File: src/rtl/result_drain.sv
// Drains ARRAY_SIZE result words from the outcome SRAM onto a valid/ready stream.
// Optional DRAIN_CHECKSUM_EN adds a running XOR checksum of the handshaken words.
module result_drain #(
  parameter int ARRAY_SIZE = 32,
  parameter int DATA_WIDTH = 32,
  parameter int ADDR_WIDTH = $clog2(ARRAY_SIZE)
) (
  input  logic                  clk,
  input  logic                  srst,
  input  logic                  start,
  output logic                  busy,
  output logic                  done,
  output logic                  sram_csb,
  output logic [ADDR_WIDTH-1:0] sram_raddr,
  input  logic [DATA_WIDTH-1:0] sram_rdata,
  output logic                  out_valid,
  input  logic                  out_ready,
  output logic [DATA_WIDTH-1:0] out_data,
  output logic [ADDR_WIDTH-1:0] out_index,
  output logic                  out_last
`ifdef DRAIN_CHECKSUM_EN
  ,
  output logic [DATA_WIDTH-1:0] checksum
`endif
);

  localparam logic [ADDR_WIDTH-1:0] LAST_IDX = ADDR_WIDTH'(ARRAY_SIZE - 1);

  typedef enum logic [1:0] {
    IDLE  = 2'd0,
    DRAIN = 2'd1,
    FLUSH = 2'd2,
    DONE  = 2'd3
  } state_t;

  state_t state, state_nxt;

  logic [ADDR_WIDTH-1:0] rd_cnt;
  logic [ADDR_WIDTH-1:0] pop_cnt;
  logic                  pending;
  logic [1:0]            fifo_count;
  logic [1:0]            wr_ptr;
  logic [1:0]            rd_ptr;
  logic [DATA_WIDTH-1:0] fifo_mem [3];

  logic issue;
  logic push;
  logic pop;
  logic start_acc;
  logic last_pop;

  function automatic logic [1:0] ptr_inc(input logic [1:0] p);
    return (p == 2'd2) ? 2'd0 : p + 2'd1;
  endfunction

  // Credit uses registered count and in-flight flag only, so out_ready never reaches sram_csb.
  always_comb begin
    issue     = (state == DRAIN) && (({1'b0, fifo_count} + {2'b00, pending}) < 3'd3);
    push      = pending;
    out_valid = (fifo_count != 2'd0);
    pop       = out_valid && out_ready;
    start_acc = (state == IDLE) && start;
    last_pop  = pop && (pop_cnt == LAST_IDX);
  end

  always_ff @(posedge clk) begin
    if (srst) state <= IDLE;
    else      state <= state_nxt;
  end

  always_comb begin
    state_nxt = state;
    case (state)
      IDLE:    if (start) state_nxt = DRAIN;
      DRAIN:   if (issue && (rd_cnt == LAST_IDX)) state_nxt = FLUSH;
      FLUSH:   if (last_pop) state_nxt = DONE;
      DONE:    state_nxt = IDLE;
      default: state_nxt = IDLE;
    endcase
  end

  always_comb begin
    busy     = (state == DRAIN) || (state == FLUSH);
    done     = (state == DONE);
    sram_csb = !issue;
  end

  assign sram_raddr = rd_cnt;

  always_ff @(posedge clk) begin
    if (srst || start_acc) begin
      rd_cnt     <= '0;
      pop_cnt    <= '0;
      pending    <= 1'b0;
      fifo_count <= '0;
      wr_ptr     <= '0;
      rd_ptr     <= '0;
    end else begin
      pending <= issue;
      if (issue && (rd_cnt != LAST_IDX)) rd_cnt <= rd_cnt + ADDR_WIDTH'(1);
      if (push) wr_ptr <= ptr_inc(wr_ptr);
      if (pop) begin
        rd_ptr  <= ptr_inc(rd_ptr);
        pop_cnt <= pop_cnt + ADDR_WIDTH'(1);
      end
      case ({push, pop})
        2'b10:   fifo_count <= fifo_count + 2'd1;
        2'b01:   fifo_count <= fifo_count - 2'd1;
        default: fifo_count <= fifo_count;
      endcase
    end
  end

  always_ff @(posedge clk) begin
    if (push) fifo_mem[wr_ptr] <= sram_rdata;
  end

  // Head fields are forced to zero while empty so the reset/idle view is clean.
  always_comb begin
    out_data  = out_valid ? fifo_mem[rd_ptr] : '0;
    out_index = out_valid ? pop_cnt : '0;
    out_last  = out_valid && (pop_cnt == LAST_IDX);
  end

`ifdef DRAIN_CHECKSUM_EN
  always_ff @(posedge clk) begin
    if (srst || start_acc) checksum <= '0;
    else if (pop)          checksum <= checksum ^ out_data;
  end
`endif

endmodule

File: config.mk
export PLATFORM = asap7
export DESIGN_NAME = result_drain
export DESIGN_NICKNAME = d
export VERILOG_FILES = /design/src/rtl/result_drain.sv
export SDC_FILE = /design/constraint.sdc
export NUM_CORES = 1
export LEC_CHECK = 0
export ABC_AREA = 1
export BUFFER_PORTS_ARGS = -buffer_cell BUFx4_ASAP7_75t_R
export CELL_PAD_IN_SITES_DETAIL_PLACEMENT = 1
export CELL_PAD_IN_SITES_GLOBAL_PLACEMENT = 2
export CORE_ASPECT_RATIO = 0.7
export CORE_MARGIN = 1
export CORE_UTILIZATION = 41
export CORNER = TC
export DETAILED_ROUTE_END_ITERATION = 12
export PLACE_DENSITY = 0.89
export SLEW_MARGIN = 20
export SYNTH_ARGS = -nofsm -noshare
export SYNTH_HDL_FRONTEND = slang
export SYNTH_SLANG_ARGS = --single-unit
export TNS_END_PERCENT = 10
File: constraint.sdc
# times in ps, capacitances in fF
create_clock -name clk -period 620 [get_ports clk]
set_input_delay 31 -clock clk [delete_from_list [all_inputs] [get_ports clk]]
set_output_delay 31 -clock clk [all_outputs]
set_load 5 [all_outputs]
==> flow_summary_export.csv <==
group,metric,value,unit
synth,synth_top_area_share,42.3,%
global_routing,grt_pass1_wl,2660,um
drt,initialDrtViolationCount,89,
placed_design,dp_hpwl,1030,um
drt,drc,0,
die,fp-row-count,43,
synth,synth.distinct_cells,28,
setup_path,cp_slowest_stage_delay,117,ps
cells_and_area,drive_gt1_share,34.7,%
power,pwr-share-clk,41.4,%
setup_path,crit_chain,"BUFx3 -> AO21x1 -> OA211x2 -> BUFx4",
synth,syn_area,80.6,um^2
sta,hold_viol_final,0,
cts,root_buffer,"BUFx4",
power,comb_power_share,14.5,%
sta,finalCritPeriodShare,68.8,%
synth,synth_top_area_cell,"DFFHQNx1",
cts,cts.sinks,117,
sta,worst_pin_slew,165,ps
setup_path,path_class,"reg -> out",
drt,vias,5493,
drt,drt-wirelength-per-cell,1.85,um
cts,clk_latency,82,ps
cells_and_area,num-fill-cells,1324,
drt,via_per_inst,6.42,
cts,h-tree-depth,4,
cells_and_area,seq_area,34.1,um^2
setup_path,end_kind,"output pin",
synth,synth_comb_area_leader,"compound AO/OA/AOI/OAI gates",
synth,yosys.area_share.simple,23.6,%
cells_and_area,multi_input_area,38.9,um^2
sta,setup_tns,0,ps
synth,syn_nets,659,
die,dieHeight,13.7,um
synth,synth_common_cells,"NOR2x1 (140), DFFHQNx1 (117), AO21x1 (112), INVx1 (51), NAND2x1 (51)",
die,die_x,18.8,um
worst_hold_path,hold_path.class,"in -> reg",
cts,clk_pin_slew,14,ps
placed_design,dp.cells,753,
synth,ys_dominant_reg_cell,"DFFHQNx1",
sta,final-setup-viol-count,0,
placed_design,gp_congestion,0.527,
die,pin_count,83,
setup_path,crit_path_start_kind,"flop",
setup_path,crit_required,589,ps
setup_path,path_max_fanout,34,
sta,fmax,2340,MHz
cts,clockBufferDepth,2,
drt,ant_nets,0,
synth,yosysWarnings,1,
cells_and_area,antennaDiodeCount,0,
synth,synthAdderAreaFrac,0,%
die,dieArea,258,um^2
power,switching_share,23.6,%
power,power_density,6630,mW/mm^2
flow_run,drv_cap,0,
power,pwr-share-seq,44.1,%
cells_and_area,synthToLayoutAreaGrowth,21.1,%
sta,relSlewSlack,48.3,%
placed_design,io_buffers,82,
sta,fin_worst_skew,5.09,ps
status,status,"finished, final reports clean",
drt,drt_wl_total,1580,um
synth,ys_top_cells_by_area,"DFFHQNx1 (42%), NOR2x1 (15%), AO21x1 (12%)",
setup_path,crit_arrival,396,ps
cells_and_area,fin_cells,855,
power,p_int,0.495,mW
power,p_leak,96.2,nW
synth,synth_compound_area_share,24.0,%
power,p_sw,0.153,mW
die,coreArea,194,um^2
synth,ys_seq_elements,117,
global_routing,overflow,0,
sta,fin_hold_ws,11.1,ps
global_routing,grt_usage,7.92,%
cts,cts-buffers-inserted,17,
setup_path,cp_slowest_cell,"DFFHQNx2",
synth,syn_inst,623,
power,ir_worst_vdd,0.00413,V
cells_and_area,layout.nets,792,
synth,yosysMostFrequentCell,"NOR2x1",
global_routing,grt_pass1_vias,5702,
synth,async_reset_ff_share,0,%
drt,drtPass1Iterations,4,
sta,period_needed,427,ps
synth,synth-seq-area-share,42.3,%
synth,syn_area_per_cell,0.129,um^2
global_routing,grt_max_degree,66,
sta,rsz0062_at_grt,"no",
die,start_util,41.6,%
cts,cts_tree,"done",
synth,yosys.area_share.xor_xnor,0.597,%
sta,drv_slew,0,
[final timing paths]
check	startpoint	end	slack [ps]	depth (start not counted)
worst min register to register	pop_cnt[3]$_SDFFE_PP0P_	pop_cnt[3]$_SDFFE_PP0P_	61	1
worst max register to register	fifo_count[0]$_SDFFE_PP0P_	fifo_count[0]$_SDFFE_PP0P_	288	6
worst max-delay path	flop	out_data[26]	193	4
worst min-delay path	srst	state[1]$_SDFFE_PP0P_	11	5
[cells in the final DEF, fill, tap and decap left out, drive strengths merged]
master  netlist  routed
AO21        135     135
NOR3          2       2
AOI21        16      16
OA211        32      32
OA21          4       4
DFFHQN      117     117
AOI211        1       1
BUF          42     184
AND2          5       5
OAI21         7       7
INV          56      60
NOR2        142     142
NAND2        52      52
AND3          5       5
NAND3         3       3
XOR2          3       3
AO31          1       1
[through the flow]
step                cell area, um^2  utilization [%]  power [mW]  worst slack [ps]
floorplan                      80.6                -       0.362               391
global placement               86.9             44.9       0.377               287
detailed placement             86.9             44.9       0.378               281
CTS                            97.6             50.4       0.651               196
global route                   97.6             50.4       0.665               180
finish                         97.6             50.4       0.648               193
[critical path, delay by kind of cell, from the launching register on]
kind	cells	cell delay [ps]
AO/OA/AOI/OAI	2	71
buffers and inverters	2	102
flip-flops	1	117
[power by group through the flow]
stage / Clock, mW / Sequential [mW] / Combinational, mW
floorplan: 0 / 0.289 / 0.0731
global placement: 0 / 0.292 / 0.0853
detailed placement: 0 / 0.292 / 0.0865
CTS: 0.271 / 0.286 / 0.0945
global route: 0.279 / 0.287 / 0.0995
finish: 0.268 / 0.286 / 0.0940
[registers in the layout, indices dropped and copies added (netlist names), named ones only]
name,cells
rd_ptr,2
pop_cnt,5
fifo_mem,96
state,2
pending,1
sram_raddr,5
fifo_count,2
wr_ptr,2
[cell type report]
type,instances,area share (%)
clock buffer,28,5.41
clock inverter,4,0.299
inverter,56,2.66
multi-input combinational,408,39.9
sequential,117,35.0
tap,86,2.57
timing repair buffer,156,14.2
[logic make-up after synthesis]
logic type                after synthesis
buffers and inverters                  98
xor gates and xnor gates                3
AOI/OAI and AO/OA                     196
DFF                                   117
and+or+nand+nor                       209
[timing repair]
action,CTS,global route
resized for setup,0,0
hold buffers,70,0
hold endpoints to repair,99,0
setup buffers,0,0
[layer usage]
metal	part of all wire, %	track usage (%)	up-vias	wire (um)
M2	43	18.4	2943	683
M5	2.7	2.50	2	43
M6	0.13	0	0	2
M1	-	-	2288	-
M4	7.3	2.67	55	115
M3	47	15.2	205	738
M7	0	0	-	0
No activity file was read; power rests on OpenSTA's default activity.
